==> src/rtl/sr_input_conditioner_pkg.sv <==
// Shared types and defaults for the SR latch input conditioner.
package sr_cond_pkg;

  typedef enum logic [1:0] {IDLE, PULSE_S, PULSE_R, GAP} sr_cond_state_t;

  localparam int unsigned DB_CNT_DEF    = 16;
  localparam int unsigned PULSE_LEN_DEF = 1;

endpackage

==> src/rtl/sr_input_conditioner_if.sv <==
// Button inputs and latch-drive outputs of the SR input conditioner.
interface sr_input_conditioner_if;

  logic set_btn;
  logic rst_btn;
  logic s;
  logic r;
  logic busy;
  logic conflict;

  modport master (output set_btn, rst_btn, input s, r, busy, conflict);
  modport slave  (input set_btn, rst_btn, output s, r, busy, conflict);

endinterface

==> src/rtl/sr_input_conditioner_debounce.sv <==
// Per-button 2-flop synchroniser, debounce counter and rising-edge detect.
// The debounce counter exists only when SR_COND_DEBOUNCE_EN is defined.
module sr_debounce
  import sr_cond_pkg::*;
#(
  parameter int unsigned DB_CNT = DB_CNT_DEF
) (
  input  logic clk,
  input  logic rst_n,
  input  logic din,
  output logic rise
);

  if (DB_CNT < 2) begin : g_db_cnt_range
    $error("sr_debounce: DB_CNT must be at least 2");
  end

  logic sync1;
  logic sync2;
  logic stable;
  logic stable_q;

  always_ff @(posedge clk or negedge rst_n) begin
    if (!rst_n) begin
      sync1 <= 1'b0;
      sync2 <= 1'b0;
    end else begin
      sync1 <= din;
      sync2 <= sync1;
    end
  end

`ifdef SR_COND_DEBOUNCE_EN
  localparam int unsigned CW = $clog2(DB_CNT + 1);

  logic [CW-1:0] cnt;

  // Accept a new level after DB_CNT consecutive mismatching cycles.
  always_ff @(posedge clk or negedge rst_n) begin
    if (!rst_n) begin
      cnt    <= '0;
      stable <= 1'b0;
    end else if (sync2 != stable) begin
      if (cnt == CW'(DB_CNT - 1)) begin
        stable <= sync2;
        cnt    <= '0;
      end else begin
        cnt <= cnt + CW'(1);
      end
    end else begin
      cnt <= '0;
    end
  end
`else
  assign stable = sync2;
`endif

  always_ff @(posedge clk or negedge rst_n) begin
    if (!rst_n) stable_q <= 1'b0;
    else        stable_q <= stable;
  end

  assign rise = stable & ~stable_q;

endmodule

==> src/rtl/sr_input_conditioner.sv <==
// Turns two raw buttons into mutually exclusive set/reset pulses for an SR latch.
// Debounce filtering is enabled by defining SR_COND_DEBOUNCE_EN.
module sr_input_conditioner
  import sr_cond_pkg::*;
#(
  parameter int unsigned DB_CNT    = DB_CNT_DEF,
  parameter int unsigned PULSE_LEN = PULSE_LEN_DEF
) (
  input  logic                   clk,
  input  logic                   rst_n,
  sr_input_conditioner_if.slave  cond_if
);

  localparam int unsigned PW = (PULSE_LEN > 1) ? $clog2(PULSE_LEN) : 1;

  logic set_req;
  logic rst_req;

  sr_debounce #(.DB_CNT(DB_CNT)) u_db_set (
    .clk   (clk),
    .rst_n (rst_n),
    .din   (cond_if.set_btn),
    .rise  (set_req)
  );

  sr_debounce #(.DB_CNT(DB_CNT)) u_db_rst (
    .clk   (clk),
    .rst_n (rst_n),
    .din   (cond_if.rst_btn),
    .rise  (rst_req)
  );

  sr_cond_state_t state, state_d;
  logic [PW-1:0]  pcnt, pcnt_d;
  logic           set_pend, set_pend_d;
  logic           rst_pend, rst_pend_d;
  logic           s_q, s_d;
  logic           r_q, r_d;
  logic           busy_q, busy_d;
  logic           conflict_q, conflict_d;

  always_ff @(posedge clk or negedge rst_n) begin
    if (!rst_n) begin
      state      <= IDLE;
      pcnt       <= '0;
      set_pend   <= 1'b0;
      rst_pend   <= 1'b0;
      s_q        <= 1'b0;
      r_q        <= 1'b0;
      busy_q     <= 1'b0;
      conflict_q <= 1'b0;
    end else begin
      state      <= state_d;
      pcnt       <= pcnt_d;
      set_pend   <= set_pend_d;
      rst_pend   <= rst_pend_d;
      s_q        <= s_d;
      r_q        <= r_d;
      busy_q     <= busy_d;
      conflict_q <= conflict_d;
    end
  end

  // Next state; reset wins over set at IDLE exit and the losing set is dropped.
  always_comb begin
    state_d    = state;
    pcnt_d     = pcnt;
    set_pend_d = set_pend;
    rst_pend_d = rst_pend;
    conflict_d = 1'b0;

    if (state != IDLE) begin
      set_pend_d = set_pend | set_req;
      rst_pend_d = rst_pend | rst_req;
    end

    case (state)
      IDLE: begin
        if (rst_req || rst_pend) begin
          state_d    = PULSE_R;
          pcnt_d     = '0;
          rst_pend_d = 1'b0;
          set_pend_d = 1'b0;
          conflict_d = set_req | set_pend;
        end else if (set_req || set_pend) begin
          state_d    = PULSE_S;
          pcnt_d     = '0;
          set_pend_d = 1'b0;
        end
      end
      PULSE_S, PULSE_R: begin
        if (pcnt == PW'(PULSE_LEN - 1)) state_d = GAP;
        else                            pcnt_d  = pcnt + PW'(1);
      end
      GAP:     state_d = IDLE;
      default: state_d = IDLE;
    endcase

    s_d    = (state_d == PULSE_S);
    r_d    = (state_d == PULSE_R);
    busy_d = (state_d != IDLE);
  end

  assign cond_if.s        = s_q;
  assign cond_if.r        = r_q;
  assign cond_if.busy     = busy_q;
  assign cond_if.conflict = conflict_q;

endmodule

==> src/flat_wrapper.sv <==
// flat-port wrapper written by rule: the top's interface ports become plain ports
module sr_input_conditioner_flat import sr_cond_pkg::*;
#(
  parameter int unsigned DB_CNT    = DB_CNT_DEF,
  parameter int unsigned PULSE_LEN = PULSE_LEN_DEF
)
  (clk, rst_n, cond_if_set_btn, cond_if_rst_btn, cond_if_s, cond_if_r, cond_if_busy, cond_if_conflict);
  sr_input_conditioner_if cond_if_i ();
  input  logic clk;
  input  logic rst_n;
  input wire logic [$bits(cond_if_i.set_btn)-1:0] cond_if_set_btn;
  input wire logic [$bits(cond_if_i.rst_btn)-1:0] cond_if_rst_btn;
  output wire logic [$bits(cond_if_i.s)-1:0] cond_if_s;
  output wire logic [$bits(cond_if_i.r)-1:0] cond_if_r;
  output wire logic [$bits(cond_if_i.busy)-1:0] cond_if_busy;
  output wire logic [$bits(cond_if_i.conflict)-1:0] cond_if_conflict;
  assign cond_if_i.set_btn = cond_if_set_btn;
  assign cond_if_i.rst_btn = cond_if_rst_btn;
  assign cond_if_s = cond_if_i.s;
  assign cond_if_r = cond_if_i.r;
  assign cond_if_busy = cond_if_i.busy;
  assign cond_if_conflict = cond_if_i.conflict;
  sr_input_conditioner #(.DB_CNT(DB_CNT), .PULSE_LEN(PULSE_LEN)) u_core (.clk(clk), .rst_n(rst_n), .cond_if(cond_if_i));
endmodule
==> config.mk <==
export PLATFORM = asap7
export DESIGN_NAME = sr_input_conditioner_flat
export DESIGN_NICKNAME = d
export VERILOG_FILES = /design/src/rtl/sr_input_conditioner_pkg.sv /design/src/rtl/sr_input_conditioner_if.sv /design/src/rtl/sr_input_conditioner_debounce.sv /design/src/rtl/sr_input_conditioner.sv /design/src/flat_wrapper.sv
export SDC_FILE = /design/constraint.sdc
export NUM_CORES = 1
export LEC_CHECK = 0
export BUFFER_PORTS_ARGS = -buffer_cell BUFx2_ASAP7_75t_R
export CAP_MARGIN = 15
export CORE_AREA = 2 2 6.1 6.3
export CORNER = TC
export CTS_BUF_LIST = BUFx16f_ASAP7_75t_R
export CTS_CLUSTER_DIAMETER = 15
export DETAILED_ROUTE_END_ITERATION = 8
export DIE_AREA = 0 0 8.1 8.3
export HOLD_SLACK_MARGIN = 3.0
export PLACE_DENSITY = 0.82
export SLEW_MARGIN = 20
export SYNTH_ARGS = -nofsm -noshare
export SYNTH_HDL_FRONTEND = slang
export SYNTH_SLANG_ARGS = --single-unit
==> constraint.sdc <==
# times in ps, capacitances in fF
create_clock -name clk -period 170 [get_ports clk]
set_clock_uncertainty 5 [all_clocks]
set_input_delay 8.5 -clock clk [delete_from_list [all_inputs] [get_ports clk]]
set_output_delay 8.5 -clock clk [all_outputs]
set_load 1 [all_outputs]
==> results of run 1 <==
## routing by layer
layer | global-route usage | routed length [microns]
M2 | 0.0432 | 40
M3 | 0.0492 | 61
M4 | 0.0156 | 12
M5 | 0.0168 | 4
M6 | 0 | 0
M7 | 0 | 0
## per-stage QoR
| step | instance area [sq um] | TNS [ps] | total power [mW] | std cells |
|---|---|---|---|---|
| floorplan | 8.19 | -42.7 | 0.218 | 55 |
| global placement | 9.84 | 0 | 0.251 | 95 |
| detailed placement | 9.84 | -1.80 | 0.254 | 95 |
| CTS | 11.3 | 0 | 0.421 | 105 |
| global route | 11.4 | -3.72 | 0.439 | 106 |
| finish | 11.4 | 0 | 0.424 | 106 |
## critical path, stage by stage (launching register included)
cell and delay [ps]:
DFFASRHQNx1 64, AND2x4 26, OA211x2 41, AOI21x1 14
## cell usage after synthesis (all sizes together)
cell       count  area, sq um
NAND2          1       0.0875
XOR2           1        0.160
AOI21          1        0.117
NOR2           3        0.262
AND2           4        0.467
OA211          2        0.233
OA21           1        0.102
INV           10        0.437
AND3           1       0.0875
TIEHI          1       0.0437
DFFASRHQN     14         5.31
OAI21          2        0.233
AO21           1       0.0875
## logic make-up after synthesis
logic type / count (synthesis) / share of synthesized area
compound gates: 7 / 0.101
xor+xnor: 1 / 0.0210
buf+inv: 10 / 0.0574
flops: 14 / 0.696
other cells: 1 / 0.00574
simple gates: 9 / 0.119
## final cells by class
cell class | count | area [sq um] | area share
Inverter | 10 | 0.437 | 0.0384
Sequential cell | 14 | 5.31 | 0.466
Tie cell | 14 | 0.612 | 0.0538
Clock inverter | 1 | 0.0583 | 0.00512
Multi-Input combinational cell | 17 | 1.84 | 0.161
Timing Repair Buffer | 17 | 1.30 | 0.114
Clock buffer | 3 | 0.962 | 0.0845
Tap cell | 30 | 0.875 | 0.0768
## power by group
| part | switching, mW | internal [mW] | leakage (nW) | total (mW) |
|---|---|---|---|---|
| Combinational | 0.0531 | 0.0687 | 3.51 | 0.122 |
| Sequential | 0.0153 | 0.122 | 2.45 | 0.138 |
| Clock | 0.0416 | 0.123 | 1.59 | 0.165 |
| Total | 0.110 | 0.314 | 7.54 | 0.424 |
## worst paths after layout
| check | from | endpoint | slack (ps) | cells past startpoint |
|---|---|---|---|---|
| max | u_core.state[1] | u_core.cond_if.busy | 0.7 | 3 |
| min | rst_n | u_core.cond_if.s | 4 | 3 |
| max reg2reg | u_core.state[1] | u_core.cond_if.busy | 0.7 | 3 |
| min reg2reg | u_core.u_db_set.sync1 | u_core.u_db_set.stable | 43 | 1 |
| max in group asynchronous | rst_n | u_core.state[0] | 140 | 3 |
| min in group clk | cond_if_set_btn | u_core.u_db_set.sync1 | 5 | 3 |
## what timing repair did
item	CTS	global route
hold buffers	6	0
endpoints found under the setup margin	0	2
hold endpoints to repair	16	0
setup buffers	0	1
==> flow_metrics.tcl, run 1 <==
set metrics [dict create \
    final_cell_mix "DFFASRHQNx1, TIEHIx1, BUFx2" \
    synth_area_sq_um 7.63 \
    drive_gt1_frac 0.382 \
    pwr_density_cell_nw_per_um2 37300 \
    irDropWorstVdd_mv 9.74 \
    area_delta_synth_final_pct 49.3 \
    cts_resized 0 \
    num_rows 15 \
    overflow 0 \
    fin_crit_sh 0.996 \
    fp.dieH_microns 8.30 \
    critical_path_required_ps 182 \
    max_slew.worst_pin.slew_ps 59.3 \
    start_util 0.471 \
    fp.dieW_microns 8.10 \
    hold_path_class "input port to async pin" \
    avgViaCountPerCell 4.25 \
    synth-seq-area-share 0.696 \
    slew_violations 0 \
    core-area_sq_um 16.2 \
    postSynthCellCount 42 \
    max_freq_ghz 5.91 \
    rsz0062_at_grt "true" \
    routedWlPerCell_microns 1.11 \
    grt_use_total 0.0252 \
    ios 8 \
    grt_max_degree 15 \
    critPathMaxFanout 3 \
    cts_sinks 14 \
    largest_reg_flops 2 \
    dieArea_sq_um 67.2 \
    synth_cell_type_count 14 \
    layout.nets 81 \
    ys_warn_count 1 \
    p_leak_nw 7.54 \
    antenna_left 0 \
    htreeDepth 1 \
    cts_root_buffer "BUFx16f" \
    worstSkewPairLatency_ps 35 \
    drtIter0Drc 8 \
    setup_ws_ps 0.666 \
    cts_buffers 3 \
    wl_microns 118 \
    endpoint_kind "flop" \
    vias 451 \
    clkSlewWorstSetupHoldPaths_ps 9 \
    avgSynthCellArea_sq_um 0.182 \
    firstDrtPassIters 2 \
    status "completed" \
    largest_register "u_core.state" \
    hold_ws_ps 4.44 \
    fillers 71 \
    start_kind "flop" \
    hold_viol_final 0 \
    grt_pass1_vias 480 \
    port_buffers 7 \
    tritoncts "done" \
    grt_pass1_wl_microns 201 \
    gp_congestion 0.500 \
    maxCapViolations 0 \
    pre_cts_ws_ps -1.80 \
    clockBufferDepth 2 \
    n_antenna_cell 0 \
    max_slew_margin 0.815 \
    drc_errors 0 \
    synth-seq-cells 14 \
    crit_arrival_ps 181 \
    setup_viol 0 \
    dp_hpwl_microns 89.3 \
    critPathKind "flop to flop" \
    period_minus_slack_ps 169 \
    post-route-util 0.704 \
]
No activity file was read; power rests on OpenSTA's default activity.
==> run 2, diff against run 1 <==
Settings changed: ABC_AREA set to 1.
==> run 2 against run 1 <==
  * Critical path depth is 1 higher
  * Worst setup slack improved by 5.2 ps
  * Synthesized cell count up 4.8%
  * Critical path type unchanged
  * Largest cell class unchanged
==> flow_metrics.tcl, run 2 <==
set metrics [dict create \
    port_buffers 7 \
    fin_cells 105 \
    tns_ps 0 \
    postCtsSetupBuffers 0 \
    pwr_density_cell_nw_per_um2 36200 \
    n_antenna_cell 0 \
    final_cell_mix "DFFASRHQNx1, TIEHIx1, BUFx2" \
    antenna_left 0 \
    dieArea_sq_um 67.2 \
    clockBufferDepth 2 \
    max_freq_ghz 6.09 \
    core-area_sq_um 16.2 \
    max_slew.worst_pin.slew_ps 58.8 \
    rrSetupSlack_ps 6 \
    num_rows 15 \
    postSynthCellCount 44 \
    p_seq_frac 0.329 \
    routedWlPerCell_microns 1.04 \
    synth_area_leaders "DFFASRHQNx1, INVx1, OAI21x1, NOR2x1, NOR3x1" \
    start_kind "flop" \
    synth_cell_type_count 15 \
    firstDrtPassIters 2 \
    cp_num_cells 4 \
    critPathLaunch "u_core.u_db_rst.stable" \
    clkSlewWorstSetupHoldPaths_ps 8 \
    synth_area_sq_um 7.65 \
    vias 409 \
    dp.cells 96 \
    slew_violations 0 \
    synth_top_area_frac 0.693 \
    maxCapViolations 0 \
    grt_max_degree 15 \
    critical_path_required_ps 180 \
    overflow 0 \
    critPathKind "flop to flop" \
    p_clk_frac 0.394 \
    ys.flop_type "DFFASRHQNx1" \
    pwr-share-comb 0.277 \
    tritoncts "done" \
    fp.dieH_microns 8.30 \
    dp_hpwl_microns 84.5 \
    gp_congestion 0.486 \
    synth_most_common_cell "DFFASRHQNx1" \
    fin_crit_sh 0.965 \
    cts_root_buffer "BUFx16f" \
    critPathMaxFanout 3 \
    p_leak_nw 7.08 \
    crit_arrival_ps 174 \
    crit_path_max_incr_delay_ps 69 \
    rr_worst_depth 4 \
    r2r-start "u_core.u_db_rst.stable" \
    r2r-end "u_core.cond_if.conflict" \
    crit_family "flip-flops" \
    setup.worst_path.end "u_core.cond_if.conflict" \
    drtIter0Drc 2 \
    setup_viol 0 \
    largest_register "u_core.state" \
    hold_path_class "input port to async pin" \
    ys_async_sr_fraction 1.00 \
    cp_cell_sequence "INVx4 > AOI21x1 > BUFx3 > NOR3x1" \
    drc_errors 0 \
    status "completed" \
    yosys-top-cells-count "DFFASRHQNx1, INVx1, NOR2x1, OAI21x1" \
    ios 8 \
    cts_buffers 3 \
    htreeDepth 1 \
    irDropWorstVdd_mv 12.0 \
    avgSynthCellArea_sq_um 0.174 \
    rsz0062_at_grt "false" \
    multi_input_area_sq_um 1.66 \
    critPathBufInv 2 \
    wl_microns 109 \
    period_minus_slack_ps 164 \
    cts_sinks 14 \
    fp.dieW_microns 8.10 \
    grt_pass1_vias 454 \
    grt_pass1_wl_microns 196 \
    largest_reg_flops 2 \
    p_sw_mw 0.115 \
    worstSkewPairLatency_ps 35 \
    m2_length_microns 36 \
    start_util 0.473 \
    drive_gt1_frac 0.333 \
    synth-seq-cells 14 \
    wl_m4_microns 12 \
    ys_warn_count 1 \
    seqCellArea_sq_um 5.31 \
    grt_use_total 0.0246 \
    hold_viol_final 0 \
    area_delta_synth_final_pct 47.1 \
    fillers 72 \
    dr_wl_m3_microns 54 \
    internal_power_mw 0.292 \
    avgViaCountPerCell 3.90 \
    p_sw_frac 0.283 \
    synth-seq-area-share 0.693 \
    yosys.area.top_type "DFFASRHQNx1" \
    crit_slowest_cell "DFFASRHQNx1" \
    endpoint_kind "flop" \
    max_slew_margin 0.816 \
    layout.nets 81 \
]
[run 2: layer usage]
metal	global-route usage	vias up	part of all wire
M6	0	0	0
M1	-	172	-
M3	0.0478	18	0.50
M7	0	-	0
M5	0.0124	0	0.046
M4	0.0180	5	0.11
M2	0.0432	214	0.33
[run 2: worst reg2reg max path: stages, from the launching register on]
cell	delay, ps
DFFASRHQNx1	69
INVx4	13
AOI21x1	16
BUFx3	27
NOR3x1	14
[run 2: final cells by class]
| cell class | count | share of cell area |
|---|---|---|
| clock buffers | 3 | 0.0855 |
| multi-input cells | 15 | 0.148 |
| well taps | 30 | 0.0777 |
| flip-flops and latches | 14 | 0.472 |
| repair buffers | 16 | 0.108 |
| inverters | 13 | 0.0557 |
| tie cells | 14 | 0.0544 |
[run 2: timing repair]
action,4_1_cts,5_1_grt
setup endpoints to repair,0,2
endpoints found under the hold margin,16,0
hold buffers,6,0
resized for setup,0,1
[run 2: power groups by stage]
stage | Combinational, mW | Sequential [mW] | Clock (mW)
floorplan | 0.0816 | 0.133 | 0
global placement | 0.107 | 0.132 | 0
detailed placement | 0.109 | 0.134 | 0
CTS | 0.113 | 0.133 | 0.161
global route | 0.120 | 0.136 | 0.166
finish | 0.113 | 0.134 | 0.161
[run 2: worst min-delay path by stage]
| stage | slack (ps) | cells past startpoint | to |
|---|---|---|---|
| after floorplan | -18 | 0 | u_core.cond_if.busy |
| after global placement | 9 | 1 | u_core.u_db_set.sync1 |
| after detailed placement | 9 | 1 | u_core.u_db_rst.sync1 |
| after CTS | 5 | 3 | u_core.u_db_rst.sync1 |
| after global routing | 5 | 3 | u_core.u_db_rst.sync1 |
| final | 4 | 3 | u_core.cond_if.s |
[run 2: logic make-up (layout without fill, tap and decap cells)]
family	count (synthesis)	in the layout	share of synthesized area
AND/OR/NAND/NOR	9	9	0.120
buffers and inverters	14	32	0.0914
flip-flops	14	14	0.693
other	1	14	0.00571
AO/OA/AOI/OAI	6	6	0.0895
[run 2: through the flow]
step	cell area, sq um	total power, mW	hold WS [ps]	worst slack (ps)	util
2_1_floorplan	8.22	0.215	-17.7	0.842	-
3_3_place_gp	9.80	0.240	8.91	4.25	0.605
3_5_place_dp	9.80	0.242	9.03	1.00	0.605
4_1_cts	11.2	0.406	4.61	3.54	0.692
5_1_grt	11.3	0.422	5.03	1.32	0.695
6_report	11.3	0.408	4.00	5.91	0.695
==> run 3, diff against run 2 <==
Settings changed: HOLD_SLACK_MARGIN 3.0 to 6.0.
==> run 3 against run 2 <==
  * Total power rose by 0.35%
  * Non-clock buffer count up 3
  * Worst hold slack better by 16 ps
  * Count of clock-buffer cells in the layout is the same
  * Critical path depth unchanged
==> flow_metrics.tcl, run 3 (synthesized netlist as in run 2, its figures left out) <==
set metrics [dict create \
    drive_gt1_frac 0.359 \
    p_sw_mw 0.116 \
    grt_use_total 0.0256 \
    clkSlewWorstSetupHoldPaths_ps 8 \
    clockBufferDepth 2 \
    largest_reg_flops 2 \
    hold_path_class "input port to async pin" \
    fp.dieH_microns 8.30 \
    dp.cells 96 \
    gp_congestion 0.486 \
    endpoint_kind "flop" \
    rr_worst_depth 4 \
    avgViaCountPerCell 3.89 \
    maxCapViolations 0 \
    period_minus_slack_ps 164 \
    grt_pass1_vias 470 \
    antenna_left 0 \
    critPathKind "flop to flop" \
    final_cell_mix "BUFx2, DFFASRHQNx1, TIEHIx1" \
    htreeDepth 1 \
    dp_hpwl_microns 84.5 \
    core-area_sq_um 16.2 \
    multi_input_area_sq_um 1.66 \
    max_freq_ghz 6.10 \
    routedWlPerCell_microns 1.07 \
    tritoncts "done" \
    final_common_cell "BUFx2" \
    grt_pass1_wl_microns 203 \
    max_slew_margin 0.816 \
    layout.nets 84 \
    ios 8 \
    cts_sinks 14 \
    max_slew.worst_pin.slew_ps 58.8 \
    p_leak_nw 7.29 \
    seqCellArea_sq_um 5.31 \
    dieArea_sq_um 67.2 \
    wl_m4_microns 14 \
    critical_path_required_ps 179 \
    firstDrtPassIters 2 \
    cts_buffers 3 \
    overflow 0 \
    fp.dieW_microns 8.10 \
    drc_errors 0 \
    setup_viol 0 \
    slew_violations 0 \
    largest_register "u_core.state" \
    crit_arrival_ps 173 \
    pwr_density_cell_nw_per_um2 35600 \
    vias 420 \
    n_antenna_cell 0 \
    grt_max_degree 15 \
    tns_ps 0 \
    irDropWorstVdd_mv 12.0 \
    num_rows 15 \
    worstSkewPairLatency_ps 35 \
    dr_wl_m3_microns 61 \
    fin_crit_sh 0.964 \
    pwr-share-comb 0.280 \
    rsz0062_at_grt "false" \
    p_clk_frac 0.391 \
    fillers 76 \
    port_buffers 7 \
    fin_cells 108 \
    m2_length_microns 35 \
    internal_power_mw 0.293 \
    hold_viol_final 0 \
    area_delta_synth_final_pct 49.9 \
    p_sw_frac 0.283 \
    drtIter0Drc 2 \
    critPathMaxFanout 4 \
    status "completed" \
    cts_root_buffer "BUFx16f" \
    start_util 0.473 \
    wl_microns 116 \
    rrSetupSlack_ps 6 \
    p_seq_frac 0.329 \
    p_total_mw 0.409 \
    start_kind "flop" \
]
## run 3: cell type report
cell class,count,share of cell area
flip-flops and latches,14,0.463
multi-input cells,15,0.145
repair buffers,19,0.125
clock buffers,3,0.0839
well taps,30,0.0762
inverters,13,0.0546
tie cells,14,0.0534
## run 3: worst max-delay path, stage by stage, from the launching register on
cell and delay, ps:
DFFASRHQNx1 63, AND2x4 32, INVx2 16, OAI21x1 16, OAI21x1 10
## run 3: stage by stage
stage / utilization / setup slack [ps] / hold WS [ps] / instance area, sq um
5_1_grt: 0.709 / 0.314 / 22.1 / 11.5
6_report: 0.709 / 6.07 / 19.9 / 11.5
3_5_place_dp: 0.605 / 1.00 / 9.03 / 9.80
4_1_cts: 0.705 / 3.54 / 20.5 / 11.4
3_3_place_gp: 0.605 / 4.25 / 8.91 / 9.80
2_1_floorplan: - / 0.842 / -17.7 / 8.22
## run 3: final timing paths
path / to / start
max: u_core.cond_if.busy / u_core.state[1]
min: u_core.cond_if.s / rst_n
max reg2reg: u_core.cond_if.busy / u_core.state[1]
min reg2reg: u_core.u_db_rst.stable / u_core.u_db_rst.sync1
max in group asynchronous: u_core.u_db_set.stable / rst_n
min in group clk: u_core.u_db_rst.sync1 / cond_if_rst_btn
## run 3: what timing repair did
action | in CTS | in global routing
gates resized for setup | 0 | 1
setup buffers | 0 | 0
hold buffers | 9 | 0
setup endpoints to repair | 0 | 2
endpoints found under the hold margin | 16 | 0
## run 3: layer usage
metal,up-vias,part of all wire,global-route usage
M6,0,0,0
M3,20,0.53,0.0511
M1,178,-,-
M5,0,0.043,0.0124
M4,5,0.12,0.0192
M2,217,0.30,0.0432
M7,-,0,0
## run 3: power by group through the flow
| stage | clock network [mW] | logic [mW] | registers (mW) |
|---|---|---|---|
| detailed placement | 0 | 0.109 | 0.134 |
| global placement | 0 | 0.107 | 0.132 |
| floorplan | 0 | 0.0816 | 0.133 |
| CTS | 0.161 | 0.114 | 0.133 |
| finish | 0.160 | 0.115 | 0.134 |
| global route | 0.166 | 0.122 | 0.136 |
